**src/rtl/tick_sched_pkg.sv**
```systemverilog
// Shared types and default widths for the tick_sched scheduler.
package tick_sched_pkg;

  localparam int unsigned DEF_CNT_W = 16;
  localparam int unsigned DEF_PRE_W = 16;

  typedef enum logic [0:0] {
    CFG_IDLE  = 1'b0,
    CFG_APPLY = 1'b1
  } cfg_state_t;

  // Per-channel state; counters are sized to the default channel width.
  typedef struct packed {
    logic                 enabled;
    logic [DEF_CNT_W-1:0] period;
    logic [DEF_CNT_W-1:0] cnt;
  } chan_t;

endpackage

```
**src/rtl/tick_sched_rr_arbiter.sv**
```systemverilog
// Combinational round-robin pick: first requesting index after i_ptr, wrapping.
module rr_arbiter
  import tick_sched_pkg::*;
#(
  parameter int unsigned N_CH = 4,
  parameter int unsigned CH_W = 2
) (
  input  logic [N_CH-1:0] i_req,
  input  logic [CH_W-1:0] i_ptr,
  output logic [CH_W-1:0] o_grant_c,
  output logic            o_any_req_c
);

  logic [CH_W:0]   w_sum;
  logic [CH_W-1:0] w_idx;

  // Walk offsets from farthest to nearest so the nearest request wins.
  always_comb begin
    o_grant_c   = '0;
    o_any_req_c = 1'b0;
    w_sum       = '0;
    w_idx       = '0;
    for (int i = N_CH; i >= 1; i--) begin
      w_sum = {1'b0, i_ptr} + (CH_W+1)'(i);
      if (w_sum >= (CH_W+1)'(N_CH)) begin
        w_sum = w_sum - (CH_W+1)'(N_CH);
      end
      w_idx = CH_W'(w_sum);
      if (i_req[w_idx]) begin
        o_grant_c   = w_idx;
        o_any_req_c = 1'b1;
      end
    end
  end

endmodule

```
**src/rtl/tick_sched.sv**
```systemverilog
// tick_sched: one shared prescaler driving N_CH periodic channels whose expiries
// are delivered round-robin on a valid/ready port. Define TICK_SCHED_OVERRUN_EN
// to add sticky per-channel overrun flags.
module tick_sched
  import tick_sched_pkg::*;
#(
  parameter  int unsigned N_CH  = 4,
  parameter  int unsigned CNT_W = DEF_CNT_W,
  parameter  int unsigned PRE_W = DEF_PRE_W,
  localparam int unsigned CH_W  = $clog2(N_CH)
) (
  input  logic             clock,
  input  logic             reset_n,
  input  logic [PRE_W-1:0] prescale,
  input  logic             cfg_valid,
  output logic             cfg_ready,
  input  logic [CH_W-1:0]  cfg_chan,
  input  logic [CNT_W-1:0] cfg_period,
  input  logic             cfg_enable,
  output logic             evt_valid,
  input  logic             evt_ready,
  output logic [CH_W-1:0]  evt_chan,
  output logic [N_CH-1:0]  pending
`ifdef TICK_SCHED_OVERRUN_EN
  ,
  output logic [N_CH-1:0]  overrun
`endif
);

  logic [PRE_W-1:0] r_pre_cnt;
  logic             w_base_tick;

  // Channel counters live in the package struct, so CNT_W is expected to match it.
  chan_t            r_chan [N_CH];
  logic [N_CH-1:0]  w_expire;
  logic [N_CH-1:0]  r_pending;
  logic [N_CH-1:0]  w_pend_nxt;

  cfg_state_t       r_cfg_state;
  logic             r_cfg_ready;
  logic [CH_W-1:0]  r_cfg_chan;
  logic [CNT_W-1:0] r_cfg_period;
  logic             r_cfg_enable;
  logic             w_apply;

  logic             r_evt_valid;
  logic [CH_W-1:0]  r_evt_chan;
  logic [CH_W-1:0]  r_ptr;
  logic             w_slot_free;
  logic             w_any_req;
  logic             w_take;
  logic [CH_W-1:0]  w_gnt;

  assign w_base_tick = (r_pre_cnt >= prescale);
  assign w_apply     = (r_cfg_state == CFG_APPLY);
  assign w_slot_free = !r_evt_valid || evt_ready;
  assign w_take      = w_slot_free && w_any_req;

  assign cfg_ready = r_cfg_ready;
  assign evt_valid = r_evt_valid;
  assign evt_chan  = r_evt_chan;
  assign pending   = r_pending;

  // Prescaler; >= compare recovers at once if prescale drops below the count.
  always_ff @(posedge clock or negedge reset_n) begin
    if (!reset_n) begin
      r_pre_cnt <= '0;
    end else if (w_base_tick) begin
      r_pre_cnt <= '0;
    end else begin
      r_pre_cnt <= r_pre_cnt + PRE_W'(1);
    end
  end

  // A config write in progress masks that channel's expiry for the clock.
  always_comb begin
    w_expire = '0;
    for (int i = 0; i < N_CH; i++) begin
      w_expire[i] = w_base_tick && r_chan[i].enabled && (r_chan[i].cnt == '0)
                    && !(w_apply && (r_cfg_chan == CH_W'(i)));
    end
  end

  always_ff @(posedge clock or negedge reset_n) begin
    if (!reset_n) begin
      for (int i = 0; i < N_CH; i++) begin
        r_chan[i] <= '0;
      end
    end else begin
      for (int i = 0; i < N_CH; i++) begin
        if (w_apply && (r_cfg_chan == CH_W'(i))) begin
          r_chan[i].enabled <= r_cfg_enable;
          r_chan[i].period  <= DEF_CNT_W'(r_cfg_period);
          r_chan[i].cnt     <= DEF_CNT_W'(r_cfg_period);
        end else if (w_base_tick && r_chan[i].enabled) begin
          r_chan[i].cnt <= (r_chan[i].cnt == '0) ? r_chan[i].period
                                                 : r_chan[i].cnt - DEF_CNT_W'(1);
        end
      end
    end
  end

  // Config handshake: accept in IDLE, commit to the channel array in APPLY.
  always_ff @(posedge clock or negedge reset_n) begin
    if (!reset_n) begin
      r_cfg_state  <= CFG_IDLE;
      r_cfg_ready  <= 1'b1;
      r_cfg_chan   <= '0;
      r_cfg_period <= '0;
      r_cfg_enable <= 1'b0;
    end else begin
      case (r_cfg_state)
        CFG_IDLE: begin
          if (cfg_valid) begin
            r_cfg_chan   <= cfg_chan;
            r_cfg_period <= cfg_period;
            r_cfg_enable <= cfg_enable;
            r_cfg_state  <= CFG_APPLY;
            r_cfg_ready  <= 1'b0;
          end
        end
        CFG_APPLY: begin
          r_cfg_state <= CFG_IDLE;
          r_cfg_ready <= 1'b1;
        end
        default: begin
          r_cfg_state <= CFG_IDLE;
          r_cfg_ready <= 1'b1;
        end
      endcase
    end
  end

  // Expiry is applied last so a same-clock grant leaves a fresh pending flag.
  always_comb begin
    w_pend_nxt = r_pending;
    for (int i = 0; i < N_CH; i++) begin
      if ((w_take && (w_gnt == CH_W'(i))) || (w_apply && (r_cfg_chan == CH_W'(i)))) begin
        w_pend_nxt[i] = 1'b0;
      end
      if (w_expire[i]) begin
        w_pend_nxt[i] = 1'b1;
      end
    end
  end

  rr_arbiter #(
    .N_CH (N_CH),
    .CH_W (CH_W)
  ) u_arb (
    .i_req       (r_pending),
    .i_ptr       (r_ptr),
    .o_grant_c   (w_gnt),
    .o_any_req_c (w_any_req)
  );

  always_ff @(posedge clock or negedge reset_n) begin
    if (!reset_n) begin
      r_pending   <= '0;
      r_evt_valid <= 1'b0;
      r_evt_chan  <= '0;
      r_ptr       <= CH_W'(N_CH - 1);
    end else begin
      r_pending <= w_pend_nxt;
      if (w_slot_free) begin
        r_evt_valid <= w_any_req;
        if (w_any_req) begin
          r_evt_chan <= w_gnt;
          r_ptr      <= w_gnt;
        end
      end
    end
  end

`ifdef TICK_SCHED_OVERRUN_EN
  logic [N_CH-1:0] r_overrun;

  assign overrun = r_overrun;

  // Sticky until the channel is rewritten.
  always_ff @(posedge clock or negedge reset_n) begin
    if (!reset_n) begin
      r_overrun <= '0;
    end else begin
      for (int i = 0; i < N_CH; i++) begin
        if (w_apply && (r_cfg_chan == CH_W'(i))) begin
          r_overrun[i] <= 1'b0;
        end else if (w_expire[i] && r_pending[i]) begin
          r_overrun[i] <= 1'b1;
        end
      end
    end
  end
`else
  // Overruns are dropped silently; the pending flag simply stays set.
`endif

endmodule
```
**config.mk**
```make
export PLATFORM = asap7
export DESIGN_NAME = tick_sched
export DESIGN_NICKNAME = d
export VERILOG_FILES = /design/src/rtl/tick_sched_pkg.sv /design/src/rtl/tick_sched_rr_arbiter.sv /design/src/rtl/tick_sched.sv
export SDC_FILE = /design/constraint.sdc
export NUM_CORES = 1
export LEC_CHECK = 0
export ABC_AREA = 1
export BUFFER_PORTS_ARGS = -buffer_cell BUFx2_ASAP7_75t_R
export CAP_MARGIN = 20
export CORE_ASPECT_RATIO = 1.1
export CORE_MARGIN = 0.75
export CORE_UTILIZATION = 35
export CORNER = TC
export CTS_CLUSTER_DIAMETER = 25
export DETAILED_ROUTE_END_ITERATION = 10
export GPL_ROUTABILITY_DRIVEN = 1
export PLACE_DENSITY_LB_ADDON = 0.05
export SLEW_MARGIN = 20
export SYNTH_ARGS = -nofsm -noshare
export SYNTH_HDL_FRONTEND = slang
export SYNTH_SLANG_ARGS = --single-unit
export TNS_END_PERCENT = 10
```
**constraint.sdc**
```tcl
# times in ps, capacitances in fF
create_clock -name clock -period 420 [get_ports clock]
set_clock_uncertainty 15 [all_clocks]
set_input_delay 42 -clock clock [delete_from_list [all_inputs] [get_ports clock]]
set_output_delay 42 -clock clock [all_outputs]
set_load 0.5 [all_outputs]
```
# After elaboration in Yosys (flattened, before gate mapping)
# Index checks and enable logic that the tools add are counted.
[op_classes] n_addsub=13 n_mul=0 div=0 n_lt_le_gt_ge=9 n_eq_ne=7 shift=0 muxes=45 bitwise=1 n_reduce_logical=47
[op_table] op="two-way mux 16 bit" n=13
[op_table] op="logical NOT 16 bit" n=4
[op_table] op="subtractor 16 x 1 -> 16 bit (second input constant)" n=4
[op_table] op="logical AND 1 bit" n=21
[op_table] op="two-way mux 1 bit" n=18
[op_table] op="adder 16 x 1 -> 16 bit (second input constant)" n=1
[op_table] op=">= comparator 16 bit" n=1
[op_table] op="two-way mux 2 bit" n=8
[op_table] op="nonzero test 2 bit" n=8
[op_table] op=">= comparator 3 bit (second input constant)" n=4
[op_table] op="less-than comparator 2 x 3 -> 1 bit (second input constant)" n=4
[op_table] op="binary-select mux 1 bit (select 2 bit)" n=4
[op_table] op="equality test 2 bit (second input constant)" n=4
[op_table] op="subtractor 2 x 1 -> 2 bit (second input constant)" n=4
[op_table] op="adder 2 x 2 -> 3 bit (second input constant)" n=2
[op_table] op="logical NOT 1 bit" n=5
[op_table] op="logical OR 1 bit" n=5
[op_table] op="equality test 2 x 1 -> 1 bit (second input constant)" n=2
[op_table] op="logical NOT 2 bit" n=2
[op_table] op="one-hot mux 1 bit (2 select lines)" n=2
[op_table] op="AND reduction 2 bit" n=2
[op_table] op="adder 2 x 1 -> 3 bit (second input constant)" n=1
[op_table] op="adder 2 x 3 -> 3 bit (second input constant)" n=1
[op_table] op="!= test 2 bit (second input constant)" n=1
[op_table] op="inverter 1 bit" n=1
[word_totals] regBits=178 latch_bits=0 ram_bits=0 rom_bits=0 input_bits=39 out_inout_bits=8 word_cells=147 memories=0

# Logic depth before layout (Yosys ltp)
# Gate-level depths: netlist of the first run.
[logic_depth] word_depth=14 ltp_mapped=11 mapped_depth_nobuf=11

# By module
# A second synthesis of the first run with hierarchy kept.
[hier_totals] hier_cells=1210 hier_area_um2=162.815
[modules_own_cells] module="tick_sched" n_inst=1 cells_per_inst=1173 area_each_um2=159.097 seq_area_each_um2=67.476
[modules_own_cells] module="rr_arbiter" n_inst=1 cells_per_inst=37 area_each_um2=3.718 seq_area_each_um2=0.000

# Worst setup path before layout of the first run
# OpenSTA, ideal clock, no wires.
[synth_path] kind="register -> register" start="reg r_chan[33] in the netlist's numbering" end="reg r_chan[37] in the netlist's numbering" setup_time_ps=25.3 arrival_ps=290.6 required_time_ps=379.7 setup_slack_ps=89.1 path_stages_with_launch=10 path_buffers=0 period_less_slack_ps=330.9 cell_sequence="DFFASRHQNx1 > NAND2x2 > NOR2x2 > AND2x2 > NAND3x2 > NOR3x2 > NAND3x2 > INVx3 > AO21x1 > OAI21x1"
[synth_via] elab_chain_len=4 elab_cells_between_ends=5 cone_classes="1 x add/sub; 3 x mux; 1 x reduce/logical"
[synth_lines] item="start: declaration" line_no="tick_sched.sv:34" source="chan_t r_chan [N_CH];"
[synth_lines] item="subtractor 16 x 1 -> 16 bit or logical NOT 16 bit (tied branches)" line_no="tick_sched.sv:97, tick_sched.sv:96"
[synth_lines] item="two-way mux 16 bit (*)" line_no="tick_sched.sv:96" source="r_chan[i].cnt <= (r_chan[i].cnt == '0) ? r_chan[i].period"
[synth_lines] item="two-way mux 16 bit (*)" line_no="tick_sched.sv:95" source="end else if (w_base_tick && r_chan[i].enabled) begin"
[synth_lines] item="two-way mux 16 bit (*)" line_no="tick_sched.sv:91" source="if (w_apply && (r_cfg_chan == CH_W'(i))) begin"
# Mark *: on every way between the ends. The rest lies on a longest branch, timed or not. The select of a mux whose other input is x is not followed.
# A chain may end at the register's enable or synchronous reset.

# Worst setup path in the final report of the first run
[layout_path] start="reg r_pre_cnt[13]" end="reg r_chan[9] in the netlist's numbering"
[layout_via] elab_chain_len=3
[layout_lines] item="start: declaration" line_no="tick_sched.sv:30" source="logic [PRE_W-1:0] r_pre_cnt;"
[layout_lines] item="start signal: assignment" line_no="tick_sched.sv:71" source="r_pre_cnt <= r_pre_cnt + PRE_W'(1);"
[layout_lines] item=">= comparator 16 bit" line_no="tick_sched.sv:54" source="assign w_base_tick = (r_pre_cnt >= prescale);"
[layout_lines] item="logical AND 1 bit" line_no="tick_sched.sv:95"
[layout_lines] item="nonzero test 2 bit (no source line)"
# Every way passes these cells.

==> impl_metrics.toml, run 1 <==
[outcome]
status = "completed"

[timing]
slew_violations = 0
fin_crit_ps = 368.4
rsz0062_at_grt = "no"
fin_tns_setup_ps = 0
hold_viol_final = 0
finalCritPeriodShare = 0.8772
worst_pin_slew_ps = 206.1
max_slew_margin = 0.3560
clock.fmax_mhz = 2714
setup_viol = 0
holdWs_ps = 4.394

[synthesis]
yosysSeqAreaShare = 0.4114
synth_top_cells_by_area = "DFFASRHQNx1, OAI21x1, NOR2x1, AOI21x1, AO21x1"
synthArstFlopShare = 1.000
synth_ff_type = "DFFASRHQNx1"
synth.distinct_cells = 36
yosys.area.top_type = "DFFASRHQNx1"
synth-simple-area-share = 0.2173
syn_avg_cell_area_um2 = 0.1348
netlist_area_um2 = 164.0
yosys_warnings = 1
synth_comb_area_leader = "compound AO/OA/AOI/OAI gates"
netlist_instances = 1217
synth_compound_area_frac = 0.2473
synthTopCellsByCount = "INVx1, DFFASRHQNx1, NOR2x1"
post_synth_xor_area_fraction = 0.03325
yosys.cell_count.top_type = "INVx1"
synthAdderAreaFrac = 0.003200
yosys.area.top_type_share = 0.4114
ys_seq_elements = 178

[setup_path]
worst-path-buf-inv = 3
path_class = "reg2reg"
worstPathRequired_ps = 464
ff2ff_setup_slack_ps = 52
cp-end-kind = "flip-flop"
startpoint_type = "flip-flop"
cp_slowest_cell = "DFFASRHQNx1"
cpPeakStageDelay_ps = 76
crit_arrival_ps = 412
cpLargestDelayFamily = "compound AO/OA/AOI/OAI gates"
crit_chain = "INVx2, AO22x2, INVx1, OAI21x1, AOI21x1, OAI21x1, AOI21x1, BUFx6f, AOI21x1, OAI21x1"
critPathMaxFanout = 30

[floorplanning]
die_h_um = 24.20
die_w_um = 22.14
ioPinCount = 47
dieArea_um2 = 535.8
start_util = 0.3548
rows = 83
core_area_um2 = 462.3

[clocking]
cts_buffers = 17
clock_path_buffers = 2
cts_num_sinks = 178
htreeDepth = 4
clk_pin_slew_ps = 13
clk_latency_ps = 85
root_buffer = "BUFx8"
cts_tree = "done"

[layout]
fin_util = 0.4105
n_fill_cell = 2453
nets = 1525
drive_above_1_share = 0.1988
area_growth_syn_to_layout_pct = 15.71
diodes = 0

[pwr]
p_clk_frac = 0.224
comb_power_share = 0.431
p_seq_frac = 0.345
cellInternalPower_mw = 1.533
p_per_area_nw_per_um2 = 13320
fin_total_pwr_mw = 2.528
p_leak_nw = 127.4
net-switching-power_mw = 0.9948
swShare = 0.3936
ir_drop_mv = 3.896

[worst_hold_path]
hold_class = "in2async"

[drt]
wl_m3_mm = 1.707
dr_wl_m4_um = 124
dr.pass1.iters = 4
remaining_drc_errors = 0
drt-m2-wl_mm = 1.500
drt-total-wl_mm = 3.385
drtIter0Drc = 182
vias = 10580
detail_route.wl_per_cell_um = 2.033
post_drt_via_cell_ratio = 6.354
ant_nets = 0

[global_route]
grt_pass1_wl_mm = 5.354
grt_max_degree = 70
first_global_vias = 10070
grt-ovfl-total = 0
track_usage = 0.08149

[placed_design]
dp_hpwl_mm = 2.367
io_buffer_count = 46
gp_congestion = 0.5339

[job]
maxCapViolCount = 0
worst reg2reg max path, stage delays in order, from the launching register on:
cell and delay (ps):
DFFASRHQNx1 76, INVx2 20, AO22x2 33, INVx1 12, OAI21x1 11, AOI21x1 16
OAI21x1 42, AOI21x1 34, BUFx6f 41, AOI21x1 31, OAI21x1 10
area by class of cell:
class | count | area [µm²] | share of cell area
clock buffers | 27 | 6.998 | 0.03688
repair buffers | 144 | 11.53 | 0.06077
clock inverters | 5 | 0.4082 | 0.002151
flip-flops and latches | 178 | 67.48 | 0.3556
inverters | 193 | 8.558 | 0.04510
well taps | 166 | 4.841 | 0.02551
tie cells | 178 | 7.786 | 0.04103
multi-input cells | 774 | 82.17 | 0.4330
sequential cells by signal, summed over array words and instances (netlist names):
signal	count
r_cfg_enable	1
r_cfg_state	1
r_ptr	2
pending	4
r_cfg_chan	2
r_cfg_period	16
r_chan	132
cfg_ready	1
evt_valid	1
r_pre_cnt	16
evt_chan	2
layout by cell type (no fill, tap or decap), types with 5 or more instances in the layout:
cell	Yosys	routed
NAND3x1	18	18
NAND2x2	5	5
BUFx16f	0	16
AND3x1	25	25
BUFx6f	6	9
BUFx3	7	23
AOI21x1	105	105
NOR3x1	7	7
INVx2	3	6
OA21x2	13	13
NAND3x2	5	5
AND2x2	40	40
NAND2x1	82	82
AO21x1	108	108
OR2x2	5	5
TIEHIx1	1	178
BUFx10	0	5
XOR2x2	30	30
NOR2x1	156	156
INVx1	189	186
OAI21x1	143	143
DFFASRHQNx1	178	178
BUFx2	56	113
AND4x1	7	7
worst paths after layout:
kind,start,to,depth (start not counted)
worst min register to register,pending[1]$_DFFE_PN0P_,pending[1]$_DFFE_PN0P_,1
min in group clock,evt_ready,evt_valid$_DFFE_PN0P_,5
worst min-delay path,reset_n,r_chan[93]$_DFFE_PN0P_,3
worst max-delay path,r_pre_cnt[13]$_DFF_PN0_,r_chan[9]$_DFFE_PN0P_,10
worst max register to register,r_pre_cnt[13]$_DFF_PN0_,r_chan[9]$_DFFE_PN0P_,10
max in group asynchronous,reset_n,r_chan[41]$_DFFE_PN0P_,4
stage by stage:
| stage | worst slack [ps] | std cells | instance area, µm² |
|---|---|---|---|
| floorplan | 89.14 | 1394 | 171.8 |
| global placement | 55.60 | 1567 | 177.6 |
| detailed placement | 55.27 | 1567 | 177.6 |
| CTS | 51.57 | 1665 | 189.8 |
| global route | 32.85 | 1665 | 189.8 |
| finish | 51.60 | 1665 | 189.8 |
logic make-up (layout without fill, tap and decap cells):
group / Yosys count / after routing
compound gates: 375 / 375
simple gates: 361 / 361
buf+inv: 264 / 369
flops: 178 / 178
xor+xnor: 34 / 34
fa+ha+maj: 4 / 4
other cells: 1 / 178
power by group through the flow:
stage,clock network (mW),logic (mW),registers [mW]
2_1_floorplan,0,1.02,0.834
3_3_place_gp,0,1.08,0.884
3_5_place_dp,0,1.08,0.883
4_1_cts,0.578,1.10,0.876
5_1_grt,0.595,1.16,0.890
6_report,0.566,1.09,0.873
what timing repair did:
item / in CTS / in global routing
hold endpoints to repair: 104 / 0
hold buffers: 66 / 0
resized for setup: 0 / 0
setup buffers: 0 / 0
per-layer routing:
layer / vias up / share of wire / GRT usage
M4: 45 / 0.037 / 0.02351
M5: 0 / 0.015 / 0.01731
M3: 213 / 0.50 / 0.1618
M6: 0 / 0 / 0
M7: - / 0 / 0
M1: 4213 / - / -
M2: 6109 / 0.44 / 0.1962
Power figures use the tool's default switching activity.
==> run 2: changes to the inputs <==
==> constraint.sdc (replaced) <==
# times in ps, capacitances in fF
create_clock -name clock -period 420 [get_ports clock]
set_clock_uncertainty 15 [all_clocks]
set_input_delay 84 -clock clock [delete_from_list [all_inputs] [get_ports clock]]
set_output_delay 84 -clock clock [all_outputs]
set_load 0.5 [all_outputs]
==> impl_metrics.toml, run 2 (synthesis results as in run 1) <==
[outcome]
status = "completed"

[placed_design]
pre_cts_ws_ps = 42.82
io_buffer_count = 46
dp_hpwl_mm = 2.357
place_area_um2 = 177.7
gp_congestion = 0.5367
dp.cells = 1565

[clocking]
cts_buffers = 17
clk_latency_ps = 85
ctsResizeCount = 0
clk_pin_slew_ps = 15
clock_path_buffers = 2
root_buffer = "BUFx8"
holdBufCountCts = 13
htreeDepth = 4
cts_tree = "done"
cts_num_sinks = 178
postCtsSetupBuffers = 0

[timing]
layout_setup_ws_ps = 57.75
worst_pin_slew_ps = 172.7
setup_viol = 0
hold_viol_final = 0
slew_violations = 0
clock.fmax_mhz = 2761
rsz0062_at_grt = "no"
fin_crit_ps = 362.3
fin_tns_setup_ps = 0
max_slew_margin = 0.4604
finalCritPeriodShare = 0.8625

[global_route]
grt-ovfl-total = 0
grt_pass1_wl_mm = 5.291
grt_max_degree = 71
first_global_vias = 9869
track_usage = 0.07997

[drt]
drtIter0Drc = 238
wl_m3_mm = 1.686
drt-m2-wl_mm = 1.459
vias = 10550
detail_route.wl_per_cell_um = 2.077
drt-total-wl_mm = 3.344
remaining_drc_errors = 0
dr_wl_m4_um = 137
dr.pass1.iters = 4
ant_nets = 0
post_drt_via_cell_ratio = 6.552

[pwr]
p_leak_nw = 124.0
fin_total_pwr_mw = 2.503
ir_drop_mv = 5.073
p_per_area_nw_per_um2 = 13470

[worst_hold_path]
hold_class = "in2async"

[setup_path]
crit_arrival_ps = 404
path_class = "reg2reg"
setup.worst_path.start = "r_pre_cnt[13]$_DFF_PN0_"
cp_slowest_cell = "DFFASRHQNx1"
crit_chain = "INVx2, AO22x2, INVx1, OAI21x1, AOI21x1, OAI21x1, BUFx6f, AOI21x1, BUFx6f, AOI21x1, OAI21x1"
cpPeakStageDelay_ps = 77
r2r-start = "r_pre_cnt[13]$_DFF_PN0_"
critPathMaxFanout = 14
startpoint_type = "flip-flop"
worstPathRequired_ps = 462
cp-end-kind = "flip-flop"

[job]
maxCapViolCount = 0

[floorplanning]
core_area_um2 = 462.3
die_w_um = 22.14
rows = 83
die_h_um = 24.20
start_util = 0.3548
dieArea_um2 = 535.8
ioPinCount = 47

[layout]
design_area_um2 = 185.9
fin_cells = 1610
nets = 1470
largest_reg_flops = 132
final_common_cell = "INVx1"
area_growth_syn_to_layout_pct = 13.33
final_cell_mix = "INVx1, DFFASRHQNx1, TIEHIx1"
n_fill_cell = 2433
diodes = 0
largest_register = "r_chan"
drive_above_1_share = 0.1683
largest_registers = "r_chan: 132 flops, r_cfg_period: 16 flops, r_pre_cnt: 16 flops"
==> run 2: cell count changes in the layout (fill, tap and decap cells not counted) <==
cell and delta:
INVx6 +1, BUFx8 -2, INVx4 +1, BUFx3 -7, BUFx6f +4, INVx5 +2
BUFx2 -54
==> run 2: worst paths after layout <==
| path | to | slack, ps | cells past startpoint |
|---|---|---|---|
| worst min register to register | cfg_ready$_DFFE_PN1P_ | 42 | 1 |
| min in group clock | r_cfg_enable$_DFFE_PN0P_ | 11 | 2 |
| worst max register to register | r_chan[101]$_DFFE_PN0P_ | 58 | 11 |
| worst min-delay path | r_chan[7]$_DFFE_PN0P_ | 6 | 2 |
| max in group asynchronous | r_chan[40]$_DFFE_PN0P_ | 256 | 3 |
| worst max-delay path | r_chan[101]$_DFFE_PN0P_ | 58 | 11 |
==> run 2: stage by stage <==
stage | util | hold slack (ps)
global route | 0.4021 | 2.566
CTS | 0.4021 | 0.3903
detailed placement | 0.3845 | 41.91
global placement | 0.3845 | 41.90
floorplan | - | 39.90
finish | 0.4021 | 5.844
==> run 2: cell type report <==
class                      count  area [µm²]  area share
clock buffer                  23       6.371     0.03428
inverter                     193       8.558     0.04605
tap                          166       4.841     0.02604
multi-input combinational    774       82.17      0.4421
clock inverter                 9      0.8165    0.004393
sequential                   178       67.48      0.3630
tie                          178       7.786     0.04189
timing repair buffer          89       7.844     0.04220
==> run 2: critical path: cells and delay by family, from the launching register on <==
kind            cells  cell delay, ps
flops               1              77
buf+inv             4              96
compound gates      7             137
==> run 2: metal layers <==
metal / vias up / share of wire / track usage
M5: 2 / 0.018 / 0.01918
M4: 52 / 0.041 / 0.02087
M2: 6150 / 0.44 / 0.1922
M6: 0 / 0 / 0
M3: 240 / 0.50 / 0.1592
M7: - / 0 / 0
M1: 4105 / - / -
==> run 2: report_power, final <==
part           switching (mW)  internal [mW]  total [mW]
clock                   0.223          0.330       0.553
sequential              0.178          0.697       0.875
combinational           0.601          0.475        1.08
total                    1.00           1.50        2.50
==> run 3: changes to the inputs <==
Settings changed: ABC_AREA 1 to not set.
==> impl_metrics.toml, run 3 <==
[synthesis]
synthArstFlopShare = 1.000
synthAdderAreaFrac = 0.0009141
synth_ff_type = "DFFASRHQNx1"
yosys.area.top_type_share = 0.4700
yosys.area.top_type = "DFFASRHQNx1"
yosys_warnings = 1
netlist_area_um2 = 143.6
synth.distinct_cells = 36
ys_seq_elements = 178
synth_top_cells_by_area = "DFFASRHQNx1, AO21x1, AOI21x1, OAI21x1, AND2x2"
netlist_instances = 924
synth_comb_area_leader = "compound AO/OA/AOI/OAI gates"
synth_compound_area_frac = 0.2542
synthTopCellsByCount = "DFFASRHQNx1, AO21x1, AOI21x1"
syn_avg_cell_area_um2 = 0.1554
yosys.cell_count.top_type = "DFFASRHQNx1"
post_synth_xor_area_fraction = 0.05484
synth-simple-area-share = 0.1842
yosysSeqAreaShare = 0.4700

[layout]
largest_register = "r_chan"
nets = 1225
largest_registers = "r_chan: 132 flops, r_cfg_period: 16 flops, r_pre_cnt: 16 flops"
drive_above_1_share = 0.2686
largest_reg_flops = 132
area_growth_syn_to_layout_pct = 16.41
final_cell_mix = "DFFASRHQNx1, TIEHIx1, AO21x1"
fin_cells = 1355
fin_util = 0.4116
diodes = 0

[setup_path]
r2r-start = "r_pre_cnt[12]$_DFF_PN0_"
endpoint = "r_chan[114]$_DFFE_PN0P_"
timing.rr.end = "r_chan[114]$_DFFE_PN0P_"
critPathMaxFanout = 23
setup.worst_path.start = "r_pre_cnt[12]$_DFF_PN0_"
reg2regPathDepth = 8
worstPathRequired_ps = 485
path_class = "reg2reg"
startpoint_type = "flip-flop"
ff2ff_setup_slack_ps = 28
cp-end-kind = "flip-flop"
crit_arrival_ps = 457

[drt]
remaining_drc_errors = 0
dr.pass1.iters = 3
dr_wl_m4_um = 150
wl_m3_mm = 1.691
post_drt_via_cell_ratio = 7.325
detail_route.wl_per_cell_um = 2.475
ant_nets = 0
vias = 9926
drt-total-wl_mm = 3.354
drtIter0Drc = 255
drt-m2-wl_mm = 1.472

[timing]
max_slew_margin = 0.3474
hold_viol_final = 0
holdWs_ps = 5.239
finalCritPeriodShare = 0.9338
fin_tns_setup_ps = 0
clock.fmax_mhz = 2550
slew_violations = 0
setup_viol = 0
fin_crit_ps = 392.2
worst_pin_slew_ps = 208.8
rsz0062_at_grt = "no"

[pwr]
p_leak_nw = 115.1
p_per_area_nw_per_um2 = 11910
ir_drop_mv = 2.918

[clocking]
cts_tree = "done"
ctsResizeCount = 0
root_buffer = "BUFx4"
clk_latency_ps = 90
cts_num_sinks = 178
clk_pin_slew_ps = 17
cts_buffers = 17
htreeDepth = 4
clock_path_buffers = 2

[floorplanning]
start_util = 0.3536
core_area_um2 = 406.0
rows = 78
die_h_um = 22.74
dieArea_um2 = 473.2
ioPinCount = 47
die_w_um = 20.81

[job]
maxCapViolCount = 0

[global_route]
grt_max_degree = 74
grt_pass1_wl_mm = 5.120
first_global_vias = 8980
grt-ovfl-total = 0
track_usage = 0.08785

[placed_design]
gp_congestion = 0.5376
dp_hpwl_mm = 2.288
dp.cells = 1300
io_buffer_count = 46

[outcome]
status = "completed"

[worst_hold_path]
hold_class = "in2async"
==> run 3: cell count changes after synthesis, moves of 12 or more <==
cell / previous run / this run
NAND3x1: 18 / 3
NAND2x1: 82 / 48
AO221x1: 0 / 28
AND2x2: 40 / 74
AND5x1: 0 / 14
AOI21x1: 105 / 77
OAI21x1: 143 / 56
AND4x1: 7 / 19
NOR2x1: 156 / 31
OA21x2: 13 / 25
OR3x1: 3 / 34
INVx1: 189 / 32
AND3x1: 25 / 38
==> run 3: repair_timing <==
action	4_1_cts	5_1_grt
hold buffers	20	3
setup buffers	0	0
hold endpoints to repair	27	3
==> run 3: kinds of logic after synthesis <==
kind of cell / after synthesis
adder cells (fa/ha/maj): 1
XOR/XNOR: 49
buffers and inverters: 82
flip-flops: 178
other: 1
AND/OR/NAND/NOR: 285
AO/OA/AOI/OAI: 328
==> run 3: cell type report <==
type / instances / area (µm²)
fillers: 2064 / 238.9
multi-input cells: 663 / 70.95
flip-flops and latches: 178 / 67.48
repair buffers: 116 / 9.652
tie cells: 178 / 7.786
well taps: 156 / 4.549
clock buffers: 23 / 4.476
inverters: 32 / 1.400
clock inverters: 9 / 0.8311
==> run 3: stage by stage <==
stage               worst slack, ps  cell area [µm²]  total power, mW
floorplan                     43.23            151.3            1.457
global placement              16.77            160.1            1.566
detailed placement            15.14            160.1            1.569
CTS                           27.72            166.9            1.999
global route                  12.31            167.1            2.061
finish                        27.80            167.1            1.991
==> run 3: how the worst min path moves through the flow <==
stage | slack [ps] | cells after the start | start | to
5_1_grt | 2 | 3 | evt_ready | evt_valid$_DFFE_PN0P_
6_report | 5 | 2 | reset_n | r_chan[9]$_DFFE_PN0P_
2_1_floorplan | 39 | 1 | r_chan[128]$_DFFE_PN0P_ | r_chan[128]$_DFFE_PN0P_
3_3_place_gp | 42 | 1 | r_chan[92]$_DFFE_PN0P_ | r_chan[92]$_DFFE_PN0P_
4_1_cts | 0.2 | 2 | cfg_chan[1] | r_cfg_chan[1]$_DFFE_PN0P_
3_5_place_dp | 43 | 1 | r_chan[92]$_DFFE_PN0P_ | r_chan[92]$_DFFE_PN0P_
==> run 3: power breakdown <==
group / total, mW / leakage, nW / switching (mW) / internal, mW
Combinational: 0.638 / 75.5 / 0.275 / 0.362
Sequential: 0.923 / 32.0 / 0.202 / 0.721
Clock: 0.430 / 7.60 / 0.201 / 0.229
==> run 3: critical path: stages, from the launching register on <==
cell and delay (ps):
DFFASRHQNx1 77, XOR2x1 32, AND5x1 41, AND5x1 46, AOI211x1 33, BUFx6f 37
BUFx6f 31, OR4x1 38, AO21x1 22
==> run 3: per-layer routing <==
layer  part of all wire  GRT usage
M7                    0          0
M6                    0          0
M5                0.011    0.01809
M4                0.045    0.01745
M2                 0.44     0.2168
M3                 0.50     0.1773
